### src/rtl/key_event_pkg.sv
// key_event_pkg: event codes and FSM state encoding for key_event
package key_event_pkg;
    typedef enum logic [1:0] {
        ST_IDLE = 2'd0,
        ST_HELD = 2'd1,
        ST_LONG = 2'd2
    } state_e;
    localparam logic [1:0] EVT_PRESS   = 2'b00;
    localparam logic [1:0] EVT_RELEASE = 2'b01;
    localparam logic [1:0] EVT_LONG    = 2'b10;
    localparam logic [1:0] EVT_REPEAT  = 2'b11;
endpackage

### src/rtl/key_event_tick_gen.sv
// tick_gen: free-running prescaler, one-cycle tick at terminal count, held at 0 while idle
module tick_gen #(
    parameter int CLK_PER_TICK = 1_000_000
) (
    input  logic clk,
    input  logic res,
    input  logic run,
    input  logic restart,
    output logic tick
);
    localparam int CW = CLK_PER_TICK > 1 ? $clog2(CLK_PER_TICK) : 1;
    localparam logic [CW-1:0] TC = CW'(CLK_PER_TICK - 1);
    logic [CW-1:0] cnt_q, cnt_d;
    assign tick = run && cnt_q == TC;
    always_comb cnt_d = (restart || !run || tick) ? '0 : cnt_q + 1'b1;
    always_ff @(posedge clk) begin
        if (res) cnt_q <= '0;
        else     cnt_q <= cnt_d;
    end
endmodule

### src/rtl/key_event.sv
// key_event: classifies debounced key activity into timestamped press/release/long/repeat events
module key_event
    import key_event_pkg::*;
#(
    parameter int CLK_PER_TICK = 1_000_000,
    parameter int HOLD_W       = 16
) (
    input  logic              clk,
    input  logic              res,
    input  logic              ena,
    input  logic [7:0]        long_time,
    input  logic [7:0]        rep_time,
    input  logic              data_in,
    output logic              evt_valid,
    output logic [1:0]        evt_code,
    output logic [HOLD_W-1:0] evt_hold,
    input  logic              evt_ack,
    output logic              ovf,
    input  logic              ovf_clr,
    output logic              pressed
);
    state_e            state_q, state_d;
    logic              d_q;
    logic [HOLD_W-1:0] hold_q, hold_d, hold_inc, ev_hold;
    logic [7:0]        rep_q, rep_d, rep_inc;
    logic              valid_q, valid_d, ovf_q, ovf_d;
    logic [1:0]        code_q, code_d, ev_code;
    logic [HOLD_W-1:0] evh_q, evh_d;
    logic              rise, fall, tick, restart, fire, load;

    assign rise     = ena && data_in && !d_q;
    assign fall     = ena && !data_in && d_q;
    assign hold_inc = &hold_q ? hold_q : hold_q + 1'b1;
    assign rep_inc  = &rep_q ? rep_q : rep_q + 1'b1;

    tick_gen #(.CLK_PER_TICK(CLK_PER_TICK)) u_tick (
        .clk(clk), .res(res), .run(ena && state_q != ST_IDLE), .restart(restart), .tick(tick)
    );

    // A falling edge always takes priority over a coincident tick.
    always_comb begin
        state_d = state_q;
        hold_d  = hold_q;
        rep_d   = rep_q;
        fire    = 1'b0;
        ev_code = EVT_PRESS;
        ev_hold = '0;
        restart = 1'b0;
        if (!ena) begin
            state_d = ST_IDLE;
            hold_d  = '0;
            rep_d   = '0;
        end else if (state_q == ST_IDLE) begin
            if (rise) begin
                fire    = 1'b1;
                hold_d  = '0;
                rep_d   = '0;
                restart = 1'b1;
                state_d = ST_HELD;
            end
        end else if (fall) begin
            fire    = 1'b1;
            ev_code = EVT_RELEASE;
            ev_hold = hold_q;
            state_d = ST_IDLE;
        end else if (tick) begin
            hold_d = hold_inc;
            if (state_q == ST_HELD) begin
                if (long_time != 8'd0 && hold_inc == HOLD_W'(long_time)) begin
                    fire    = 1'b1;
                    ev_code = EVT_LONG;
                    ev_hold = hold_inc;
                    rep_d   = '0;
                    state_d = ST_LONG;
                end
            end else begin
                rep_d = rep_inc;
                if (rep_time != 8'd0 && rep_inc == rep_time) begin
                    fire    = 1'b1;
                    ev_code = EVT_REPEAT;
                    ev_hold = hold_inc;
                    rep_d   = '0;
                end
            end
        end
    end

    always_comb begin
        load    = fire && (!valid_q || evt_ack);
        valid_d = load ? 1'b1 : (evt_ack ? 1'b0 : valid_q);
        code_d  = load ? ev_code : code_q;
        evh_d   = load ? ev_hold : evh_q;
        ovf_d   = (fire && !load) ? 1'b1 : (ovf_clr ? 1'b0 : ovf_q);
    end

    always_ff @(posedge clk) begin
        if (res) begin
            state_q <= ST_IDLE;
            d_q     <= 1'b0;
            hold_q  <= '0;
            rep_q   <= '0;
            valid_q <= 1'b0;
            code_q  <= EVT_PRESS;
            evh_q   <= '0;
            ovf_q   <= 1'b0;
        end else begin
            state_q <= state_d;
            d_q     <= data_in;
            hold_q  <= hold_d;
            rep_q   <= rep_d;
            valid_q <= valid_d;
            code_q  <= code_d;
            evh_q   <= evh_d;
            ovf_q   <= ovf_d;
        end
    end

    assign evt_valid = valid_q;
    assign evt_code  = code_q;
    assign evt_hold  = evh_q;
    assign ovf       = ovf_q;
    assign pressed   = state_q != ST_IDLE;
endmodule

### config.mk
export PLATFORM = asap7
export DESIGN_NAME = key_event
export DESIGN_NICKNAME = d
export VERILOG_FILES = /design/src/rtl/key_event_pkg.sv /design/src/rtl/key_event_tick_gen.sv /design/src/rtl/key_event.sv
export SDC_FILE = /design/constraint.sdc
export NUM_CORES = 1
export LEC_CHECK = 0
export CORE_AREA = 0.8 0.8 12.5 12.7
export CORNER = BC
export CTS_CLUSTER_DIAMETER = 50
export DETAILED_ROUTE_END_ITERATION = 7
export DIE_AREA = 0 0 13.3 13.5
export DONT_BUFFER_PORTS = 1
export PLACE_DENSITY = 0.65
export SYNTH_ARGS = -nofsm -noshare
export SYNTH_HDL_FRONTEND = slang
export SYNTH_SLANG_ARGS = --single-unit
### constraint.sdc
# times in ps, capacitances in fF
create_clock -name clk -period 752 [get_ports clk]
set_input_delay 75.2 -clock clk [delete_from_list [all_inputs] [get_ports clk]]
set_output_delay 75.2 -clock clk [all_outputs]
set_load 2 [all_outputs]
== Word-level counts from Yosys, hierarchy flattened ==
Cells that the tools add are included.
Widths: inputs -> output; s select.

* Word-level logic and storage cells: 102
* Flip-flop bits (word level): 67
* Input port bits: 22

* Eq/ne operators: 7
* Add/subtract/negate cells: 3
* Bitwise gates (word level): 1
* Mux-type cells: 47
* Reduce and logical (&&, ||, !) cells: 35

{| class="wikitable"
|+ Operators with widths
! operator !! number
|-
| $mux 16 || 12
|-
| $mux 8 || 8
|-
| $mux 2 || 13
|-
| $add 20x1->20 const B || 1
|-
| $eq 20x20->1 const B || 1
|-
| $add 16x1->16 const B || 1
|-
| $eq 16x8->1 || 1
|-
| $reduce_and 16->1 || 1
|-
| $reduce_bool 8->1 || 2
|-
| $mux 1 || 14
|-
| $logic_and 1x1->1 || 10
|-
| $reduce_bool 3->1 || 3
|-
| $add 8x1->8 const B || 1
|-
| $eq 8x8->1 || 1
|-
| $reduce_and 4->1 || 2
|-
| $reduce_and 8->1 || 1
|-
| $reduce_bool 2->1 || 4
|-
| $logic_not 1->1 || 5
|-
| $reduce_or 2->1 || 2
|-
| $logic_or 1x1->1 || 3
|-
| $ne 3x2->1 const B || 1
|-
| $reduce_and 3->1 || 1
|-
| $eq 2x1->1 const B || 1
|-
| $logic_not 2->1 || 1
|-
| other kinds (3) || 3
|}

== Logic depth before layout (Yosys ltp) ==
Gate-level depths: netlist of run 1.

* Depth in word-level cells: 14
* Depth in mapped cells: 13
* Gate-level depth less buffers: 9

== By module ==
Synthesis of run 1 repeated with hierarchy kept, for this count alone.

* Cells, all modules: 510
* Area total of the unflattened synthesis: 63.263 µm²

{| class="wikitable"
|+ By module, submodules not included
! module !! area an instance (µm²) !! sequential area each (µm²) !! instances !! cells each
|-
| key_event || 50.359 || 13.705 || 1 || 415
|-
| tick_gen || 12.903 || 5.832 || 1 || 95
|}

== Worst setup path before layout of run 1 ==
Ideal clock, no wire load.

* Kind: flip-flop to flip-flop
* Start: reg hold_q[2]
* End: reg evh_q[6] (netlist: evt_hold[6])
* Buffers on the path: 3
* Slack: 425.5 ps
* Setup time: 15.0 ps
* Clock period less this slack: 326.5 ps
* Data arrival time: 311.5 ps
* Cell stages (with the launch flop): 13
* Cells stage by stage: DFFHQNx1 > OR5x1 > BUFx6f > BUFx12f > OR5x1 > OA21x2 > AO21x1 > OR5x1 > NOR3x1 > OA21x2 > BUFx6f > OA21x2 > OA21x2

* Cells in the longest elaborated chain, start to end: 11

{| class="wikitable"
|+ Ends and longest elaborated chain
! what !! line !! source
|-
| start, declared || key_event.sv:24 || <nowiki>logic [HOLD_W-1:0] hold_q, hold_d, hold_inc, ev_hold;</nowiki>
|-
| start signal, assigned || key_event.sv:109 || <nowiki>hold_q <= hold_d;</nowiki>
|-
| $add 16x1->16 / $reduce_and 16->1 (equally long branches) || key_event.sv:33 || <nowiki>assign hold_inc = &hold_q ? hold_q : hold_q + 1'b1;</nowiki>
|-
| $mux 16 (*) || key_event.sv:33 ||
|-
| $eq 16x8->1 || key_event.sv:69 || <nowiki>if (long_time != 8'd0 && hold_inc == HOLD_W'(long_time)) begin</nowiki>
|-
| $logic_and 1x1->1 || key_event.sv:69 ||
|-
| $mux 1 || key_event.sv:69 ||
|-
| $mux 1 || key_event.sv:68 || <nowiki>if (state_q == ST_HELD) begin</nowiki>
|-
| $mux 1 || key_event.sv:66 || <nowiki>end else if (tick) begin</nowiki>
|-
| $mux 1 || key_event.sv:61 || <nowiki>end else if (fall) begin</nowiki>
|-
| $mux 1 || key_event.sv:53 || <nowiki>end else if (state_q == ST_IDLE) begin</nowiki>
|-
| $mux 1 || key_event.sv:49 || <nowiki>if (!ena) begin</nowiki>
|-
| $logic_and 1x1->1 || key_event.sv:89 || <nowiki>load = fire && (!valid_q || evt_ack);</nowiki>
|-
| end signal, assigned || key_event.sv:113 || <nowiki>evh_q <= evh_d;</nowiki>
|-
| end, declared || key_event.sv:28 || <nowiki>logic [HOLD_W-1:0] evh_q, evh_d;</nowiki>
|}

Every way passes the cells marked *; elsewhere a longest branch is shown, timed or not.
A chain may end at the register's enable or synchronous reset.

== Final worst setup path of run 1 ==
* Start: reg hold_q[1]
* End: reg evh_q[11] (netlist: evt_hold[11])

Same word-level chain as after synthesis.

==> results.txt, run 1 <==
first-pass GRT wire length = 2169 um
crit start category = register
worst skew pair latency = 48 ps
DR pass1 iterations = 4
routed len/inst = 2.191 um
max_cap viols = 0
cts hold-fix bufs = 0
min cycle time layout = 413.7 ps
Netlist cell types = 35
Mapped Area = 66.88 um2
total chip power = 325.7 uW
Die Wd = 13.30 um
dpl cells = 608
FMAX = 2417 MHz
DR iter-0 viols = 133
CP endpoint kind = register
DR DRC count = 0
Syn Inst Count = 551
Reg area = 19.54 um2
area of the multi-input gates = 41.89 um2
clk sinks = 67
Max Slew Vio Count = 0
share of layout cells above drive strength 1 = 28.92%
Layout Skew = 2.761 ps
syn_area_per_cell = 0.1214 um2
Antenna Cells = 0
required time worst endpoint = 792 ps
register area share after synthesis = 29.21%
Final Hold Viols = 0
total negative slack = 0 ps
final WL = 1367 um
CTS tree = built
Slew headroom = 48.80%
DP HPWL = 999.3 um
clock slew at reported path FFs = 18 ps
drt via density = 7.875
vias in the first global route = 4448
largest net degree at the start of global routing = 21
Synth Flop Type = DFFHQNx1
worst ir drop on vdd = 0.001616 V
worst slew pin tran = 163.8 ps
Post CTS Setup Buffer Count = 0
Root Driver = BUFx4
area grow syn2layout = 3.772%
CTS Buf Count = 9
Lkg Pwr = 0.04396 uW
final setup vio count = 0
H-tree levels = 3
Finished Core Util = 50.08%
row cnt = 44
num ports = 43
Resize count post-CTS = 0
CP arrival = 454 ps
Hold Startpoint = res
Setup WS post-layout = 338.3 ps
final net count = 553
die footprint = 179.6 um2
Detail Route Antenna Nets = 0
commonest non-fill, non-tap cell in the layout = DFFHQNx1
Mapped Nets = 573
Max Root-Sink Buffers = 2
gpl congestion = 0.5646
final worst path period share = 55.02%
status = finished, final reports clean
synth top area cells = DFFHQNx1 29%, OA21x2 6.9%, OR3x1 5.1%
crit path max fanout = 19
FF-to-FF Start = hold_q[1]
top cell type's share of synthesized area = 29.21%
Pwr Density = 4692 nW/um2
Setup Crit Path Kind = reg -> reg
unrepaired setup endpoints after global routing = false
fraction of registers with async set/reset = 0%
GRT Total Usage = 9.599%
most frequent cells in the layout = 67 x DFFHQNx1, 57 x INVx1, 45 x OA21x2, 39 x OR3x1, 36 x NAND2x1
Yosys warning total = 1
CP Launch Point = hold_q[1]
Initial Utilization = 48.26%
total number of vias = 4914
HP Class = in -> reg
global route overflow = 0
post-synth top area cell = DFFHQNx1
Layout Cells excl Fill = 624
port buffer count = 0
Die Ht = 13.50 um
core area = 138.6 um2
#FFs+latches synth = 67
fillcell total = 717
dpl ws = 340.3 ps
[path summary, 6_finish.rpt]
path,end,slack [ps],cells after the start
hold reg to reg,evt_hold[5],43,1
setup / recovery,evt_hold[11],338,9
setup reg to reg,evt_hold[11],338,9
hold / removal,evt_valid,20,1
[cells by family (layout without fill, tap and decap cells)]
logic type,after synthesis,after routing,synth area share (%)
buf+inv,88,73,8.153
compound gates,138,138,23.39
flops,67,67,29.21
simple gates,236,236,33.94
xor+xnor,22,22,5.298
[synthesized netlist by cell type (7+ instances only)]
cell type	count
AND2x2	27
AND3x1	25
AO21x1	23
AO32x1	9
AOI21x1	13
BUFx2	19
DFFHQNx1	67
INVx1	57
NAND2x1	36
NOR2x1	27
NOR3x1	11
OA211x2	19
OA21x2	45
OAI22x1	7
OR2x2	22
OR3x1	39
OR4x1	18
OR5x1	18
XNOR2x2	14
XOR2x2	7
[final cells by class]
class | count | area share, %
clock buffer | 15 | 4.055
multi-input combinational | 396 | 60.36
clock inverter | 1 | 0.1471
sequential | 67 | 28.15
tap | 88 | 3.697
inverter | 57 | 3.592
[stage by stage]
step / instance area, um2 / hold WS, ps
floorplan: 66.88 / 40.30
global placement: 66.48 / 42.12
detailed placement: 66.48 / 42.69
CTS: 69.40 / 18.54
global route: 69.40 / 16.64
finish: 69.40 / 19.66
[metal layers]
layer	vias to the layer above	routed length, um	track usage, %
M7	-	0	0
M6	0	0	0
M5	2	67	3.615
M4	49	110	2.884
M3	286	680	20.10
M2	2655	509	20.03
M1	1922	-	-
[worst max-delay path: stages, from the launching register on]
cell and delay (ps):
DFFHQNx1 56, OR5x1 79, OR4x1 64, AND2x2 27, AO32x1 25, AOI21x1 20, NOR3x1 23, OAI21x1 53
OR2x2 29, OA211x2 19
[power by group]
group	internal [uW]	switching (uW)	total (uW)
logic	13.0	15.2	28.2
clock network	103	54.1	157
registers	139	1.50	140
total	255	70.8	326
[registers in the layout, indices dropped and copies added (netlist names)]
register	cells
evt_code	2
u_tick.cnt_q	20
d_q	1
evt_hold	16
ovf	1
rep_q	8
hold_q	16
evt_valid	1
state_q	2
Note: power is estimated with default switching activity, not from simulation.
==> inputs of run 2 (changes only) <==
ABC_AREA = 1   (was unset)
CORE_AREA = 0.8 0.8 12.9 13.1   (was 0.8 0.8 12.5 12.7)
DIE_AREA = 0 0 13.7 13.9   (was 0 0 13.3 13.5)
PLACE_DENSITY = 0.67   (was 0.65)
clock period = 340 ps   (was 752 ps; I/O delays follow)
==> run 2 against run 1 <==
  * Fmax rose by 26%
  * Setup slack got worse by 330 ps
  * Critical path depth rose by 8
  * Die area rose by 6.1%
  * Total power rose by 74%
  * Via count rose by 2.7%
  * Area after synthesis rose by 6.4%
  * Combinational power rose by 86%
  * Synthesized cell count rose by 14%
  * Non-clock buffer count rose by 34
  * Register-to-register slack got worse by 330 ps
  * Count of clock-buffer cells in the layout fell by 5
  * Largest power group is now registers
==> results.txt, run 2 <==
crit path max fanout = 19 (unchanged)
most frequent CP cell = NAND2x1
CTS Buf Count = 9 (unchanged)
Slew headroom = 58.08% (+9.3 points)
count leader, synth = INVx1
most frequent cells in the layout = 101 x INVx1, 90 x NAND2x1, 73 x NOR2x1, 67 x DFFHQNx1, 51 x OAI21x1
HP Class = in -> reg
clock slew at reported path FFs = 19 ps (about the same)
Die Wd = 13.70 um (+3.0%)
required time worst endpoint = 376 ps (-416 ps)
fillcell total = 763 (+6.4%)
num ports = 43 (unchanged)
drt via density = 6.774 (-14%)
Yosys warning total = 1 (unchanged)
Initial Utilization = 48.63% (+0.37 points)
post-synth top area cell = DFFHQNx1
DP HPWL = 1121 um (+12%)
CTS tree = built
largest delay contributor family on the critical path = simple AND/OR/NAND/NOR gates
Die Ht = 13.90 um (+3.0%)
Root Driver = BUFx4
Setup WS post-layout = 11.28 ps (-327.0 ps)
DR iter-0 viols = 94 (-29%)
die footprint = 190.4 um2 (+6.1%)
total number of vias = 5047 (+2.7%)
row cnt = 45 (+2.3%)
Finished Core Util = 52.15% (+2.1 points)
post-route cell area = 76.30 um2 (+9.9%)
Max Slew Vio Count = 0 (unchanged)
max reg flops = 20 (unchanged)
clk sinks = 67 (unchanged)
first-pass GRT wire length = 2283 um (+5.3%)
synth cell count leaders = 101 x INVx1, 90 x NAND2x1, 73 x NOR2x1
Buf+Inv Stages, Crit Path = 4 (+4)
Final Hold Viols = 0 (unchanged)
final worst path period share = 96.68% (+42 points)
routed len/inst = 1.871 um (-15%)
crit start category = register
CP arrival = 365 ps (-89 ps)
syn_area_per_cell = 0.1137 um2 (-6.4%)
Layout Skew = 3.153 ps (+0.3923 ps)
most flop-heavy register = u_tick.cnt_q
CP max-delay cell = DFFHQNx1
Pwr Density = 7429 nW/um2 (+58%)
core area = 146.3 um2 (+5.6%)
crit path cell chain = NOR2x1 > NAND2x1 > NOR2x2 > BUFx3 > AOI21x1 > XOR2x2 > INVx1 > NOR2x1 > NAND2x1 > NOR2x1 > NAND3x1 > NAND2x1 > OAI21x1 > BUFx3 > INVx1 > NAND2x1 > AOI21x1
top cell type's share of synthesized area = 27.46% (-1.8 points)
max_cap viols = 0 (unchanged)
Detail Route Antenna Nets = 0 (unchanged)
CP endpoint kind = register
final net count = 673 (+22%)
share of layout cells above drive strength 1 = 18.47% (-10 points)
Syn Inst Count = 626 (+14%)
delay of the slowest cell on the worst path = 50 ps (-28 ps)
Antenna Cells = 0 (unchanged)
port buffer count = 0 (unchanged)
commonest non-fill, non-tap cell in the layout = INVx1
Fin Hold WS = 9.372 ps (-10.29 ps)
register area share after synthesis = 27.46% (-1.8 points)
final setup vio count = 0 (unchanged)
gpl congestion = 0.5617 (-0.51%)
#FFs+latches synth = 67 (unchanged)
FMAX = 3042 MHz (+26%)
worst slew pin tran = 134.1 ps (-29.71 ps)
DR pass1 iterations = 4 (unchanged)
min cycle time layout = 328.7 ps (-84.99 ps)
Lkg Pwr = 0.04969 uW (+13%)
DR DRC count = 0 (unchanged)
H-tree levels = 3 (unchanged)
Placement Cell Area = 73.75 um2 (+11%)
vias in the first global route = 4856 (+9.2%)
unrepaired setup endpoints after global routing = true
GRT Total Usage = 9.362% (-0.24 points)
Mapped Area = 71.15 um2 (+6.4%)
area grow syn2layout = 7.234%
dpl ws = 5.890 ps (-334.4 ps)
Setup Crit Path Kind = reg -> reg
worst skew pair latency = 48 ps (about the same)
final WL = 1394 um (+2.0%)
Mapped Nets = 648 (+13%)
status = finished, final reports clean
worst ir drop on vdd = 0.002443 V (+51%)
Synth Flop Type = DFFHQNx1
Max Root-Sink Buffers = 2 (unchanged)
global route overflow = 0 (unchanged)
Netlist cell types = 30 (-14%)
largest net degree at the start of global routing = 27 (+29%)
fraction of registers with async set/reset = 0% (unchanged)
synth top area cells = DFFHQNx1 27%, NAND2x1 11%, NOR2x1 9.0%
-- run 2: cell types whose count changed after synthesis, sizes merged, moves of 14 or more --
cell and delta:
AOI21 +20, INV +46, NAND2 +57, NOR2 +50
OA21 -38, OA211 -19, OAI21 +45, OR2 -19
OR3 -39, OR4 -14, OR5 -17
-- run 2: path summary, 6_finish.rpt --
check / from / endpoint / slack [ps] / cells after the start
worst min-delay path: data_in / evt_hold[1] / 9 / 4
worst max register to register: hold_q[4] / ovf / 11 / 17
worst min register to register: u_tick.cnt_q[1] / u_tick.cnt_q[1] / 46 / 2
worst max-delay path: hold_q[4] / ovf / 11 / 17
-- run 2: power breakdown --
part	leakage [uW]	switching (uW)	internal, uW
Clock	0.00126	122	93.1
Combinational	0.0374	33.5	18.9
Sequential	0.0110	1.58	297
Total	0.0497	157	409
-- run 2: repair_timing --
item                                   CTS  global route
setup endpoints to repair                0            20
resized for setup                        0             0
setup buffers                            0             6
hold buffers                             4             1
endpoints found under the hold margin   21             1
-- run 2: cell type report --
| class | instances | area, um2 | share of cell area (%) |
|---|---|---|---|
| Inverter | 103 | 4.534 | 5.943 |
| Clock inverter | 5 | 0.4520 | 0.5924 |
| Multi-Input combinational cell | 436 | 45.04 | 59.03 |
| Timing Repair Buffer | 34 | 2.960 | 3.879 |
| Sequential cell | 67 | 19.54 | 25.61 |
| Tap cell | 90 | 2.624 | 3.440 |
| Clock buffer | 10 | 1.152 | 1.510 |
-- run 2: per-stage QoR --
stage	TNS [ps]	total power [uW]	std cells
final	0	566.8	745
after global routing	-0.5458	580.7	745
after CTS	0	569.9	738
after detailed placement	0	359.1	719
after global placement	0	358.8	719
after floorplan	0	361.9	626
-- run 2: cells by family after synthesis --
group / count (synthesis) / share of synthesized area (%)
flip-flops: 67 / 27.46
XOR/XNOR: 20 / 4.508
buffers and inverters: 123 / 9.242
AND/OR/NAND/NOR: 280 / 37.83
AO/OA/AOI/OAI: 136 / 20.96
-- run 2: per-layer routing --
| layer | global-route usage (%) | part of all wire [%] | wire (um) |
|---|---|---|---|
| M5 | 2.570 | 2.8 | 39 |
| M4 | 2.431 | 8.6 | 120 |
| M7 | 0 | 0 | 0 |
| M3 | 19.77 | 50 | 703 |
| M6 | 0 | 0 | 0 |
| M2 | 20.46 | 38 | 531 |
-- run 2: worst min-delay path, stage by stage --
cell and delay, ps:
OR5x1 14, OAI21x1 6, NAND2x1 9, AOI21x1 7
==> inputs of run 3 (changes only) <==
PLACE_DENSITY = 0.66   (was 0.67)
==> run 3 against run 2 <==
  * The flow now finishes with violations (negative hold slack)
  * Cell count fell by 0.40%
  * Non-clock buffer count decreased by 4
  * Design area shrank 0.15%
  * Clock skew about the same
  * Critical path type unchanged
==> results.txt, run 3 (synthesis gave the netlist of run 2 again) <==
worst r2r path cells = 15 (-2)
commonest non-fill, non-tap cell in the layout = INVx1
Setup WS post-layout = 18.15 ps (+6.877 ps)
Antenna Cells = 0 (unchanged)
Reg area = 19.54 um2 (unchanged)
Slew headroom = 56.26% (-1.8 points)
gpl congestion = 0.5808 (+3.4%)
dpl ws = -0.2984 ps (-6.189 ps)
Lkg Pwr = 0.04932 uW (-0.74%)
Hold Path Stages = 1 (-3)
global route overflow = 0 (unchanged)
HP Class = in -> reg
final worst path period share = 94.66% (-2.0 points)
final net count = 669 (-0.59%)
Max Slew Vio Count = 0 (unchanged)
Die Wd = 13.70 um (unchanged)
total number of vias = 5006 (-0.81%)
FMAX = 3107 MHz (+2.1%)
CP arrival = 361 ps (-4 ps)
CTS Buf Count = 9 (unchanged)
CTS tree = built
area grow syn2layout = 7.070%
cts hold-fix bufs = 3 (-1)
final setup vio count = 0 (unchanged)
r2r endpoint = ovf
Detail Route Antenna Nets = 0 (unchanged)
worst ir drop on vdd = 0.002129 V (-13%)
worst slew pin tran = 140.0 ps (+5.847 ps)
CP endpoint kind = register
crit path max fanout = 19 (unchanged)
Layout Skew = 3.156 ps (+0.003110 ps)
fillcell total = 809 (+6.0%)
crit start category = register
DR pass1 iterations = 2 (-2)
Hold Startpoint = res
max reg flops = 20 (unchanged)
Finished Core Util = 52.07% (-0.080 points)
status = finished, violations left
Max Root-Sink Buffers = 2 (unchanged)
Setup Crit Path Kind = reg -> reg
clock slew at reported path FFs = 17 ps (-2 ps)
drt via density = 6.747 (-0.41%)
unrepaired setup endpoints after global routing = false
R2R Setup Slk = 18 ps (+7 ps)
GRT Total Usage = 9.120% (-0.24 points)
Final Hold Viols = 19 (+19)
Pwr Density = 7648 nW/um2 (+2.9%)
clk sinks = 67 (unchanged)
die footprint = 190.4 um2 (unchanged)
required time worst endpoint = 379 ps (+3 ps)
M4 wire length = 123 um (+2.5%)
Top Layer Used = M5
most flop-heavy register = u_tick.cnt_q
worst skew pair latency = 48 ps (about the same)
largest net degree at the start of global routing = 27 (unchanged)
core area = 146.3 um2 (unchanged)
first-pass GRT wire length = 2210 um (-3.2%)
Initial Utilization = 48.63% (unchanged)
Fin Hold WS = -19.57 ps (-28.95 ps)
most frequent cells in the layout = 101 x INVx1, 90 x NAND2x1, 73 x NOR2x1, 67 x DFFHQNx1, 51 x OAI21x1
DP HPWL = 1090 um (-2.8%)
failing checks = negative hold slack
WL M2 = 535 um (+0.75%)
WHS Endpoint = evt_hold[14]
Die Ht = 13.90 um (unchanged)
Root Driver = BUFx4
DR iter-0 viols = 87 (-7.4%)
wire length on M3 = 668 um (-5.0%)
final WL = 1373 um (-1.5%)
FF-to-FF Start = rep_q[0]
port buffer count = 0 (unchanged)
max_cap viols = 0 (unchanged)
vias in the first global route = 4599 (-5.3%)
num ports = 43 (unchanged)
DR DRC count = 0 (unchanged)
area of the multi-input gates = 45.04 um2 (unchanged)
share of layout cells above drive strength 1 = 18.10% (-0.38 points)
routed len/inst = 1.850 um (-1.1%)
row cnt = 45 (unchanged)
min cycle time layout = 321.8 ps (-6.877 ps)
H-tree levels = 3 (unchanged)
[run 3: changes by cell type in the layout (fill, tap and decap cells not counted), sizes merged]
cell / before / now
BUF: 44 / 46
INV: 108 / 103
[run 3: area by class of cell]
class	count	area share (%)
repair buffers	30	3.426
multi-input cells	436	59.12
well taps	90	3.445
clock buffers	16	2.411
flip-flops and latches	67	25.65
inverters	103	5.952
[run 3: how the worst max path moves through the flow]
| stage | slack [ps] | to | cells past startpoint | start |
|---|---|---|---|---|
| floorplan | 22 | evt_code[1] | 17 | hold_q[1] |
| global placement | 9 | evt_valid | 16 | hold_q[4] |
| detailed placement | -0.3 | evt_valid | 16 | hold_q[4] |
| CTS | 2 | ovf | 17 | hold_q[4] |
| global route | 3 | evt_hold[2] | 16 | hold_q[4] |
| finish | 18 | ovf | 15 | rep_q[0] |
[run 3: worst max-delay path, stage by stage, from the launching register on]
cell and delay [ps]:
DFFHQNx1 48, NOR2x1 21, NAND3x1 28, NOR2x1 20, AOI21x1 17, XNOR2x2 27, NOR2x1 13, NAND2x1 9
NOR2x1 13, NAND3x1 14, NAND2x1 18, OAI21x1 15, BUFx4f 29, INVx1 16, NAND2x1 9, AOI21x1 9
[run 3: layer usage]
metal	vias up	GRT usage, %
M2	2670	20.09
M5	0	2.875
M1	2041	-
M6	0	0
M3	253	18.54
M7	-	0
M4	42	2.781
[run 3: repair_timing]
item                                    in CTS  in global routing
endpoints found under the hold margin       21                 19
resized for setup                            0                  1
setup buffers                                0                  7
endpoints found under the setup margin       0                 20
[run 3: metrics by stage]
stage                     TNS [ps]  power (uW)  instances  instance area [um2]
after floorplan                  0       361.9        626                71.15
after global placement           0       358.6        716                73.48
after detailed placement   -0.2984       359.1        716                73.48
after CTS                        0       585.7        735                75.54
after global routing             0       597.3        742                76.18
final                            0       582.7        742                76.18
[run 3: power breakdown]
group	internal (uW)	switching, uW	leakage [uW]
Sequential	298	1.67	0.0110
Combinational	18.4	31.0	0.0368
Clock	128	106	0.00145
Total	444	138	0.0493
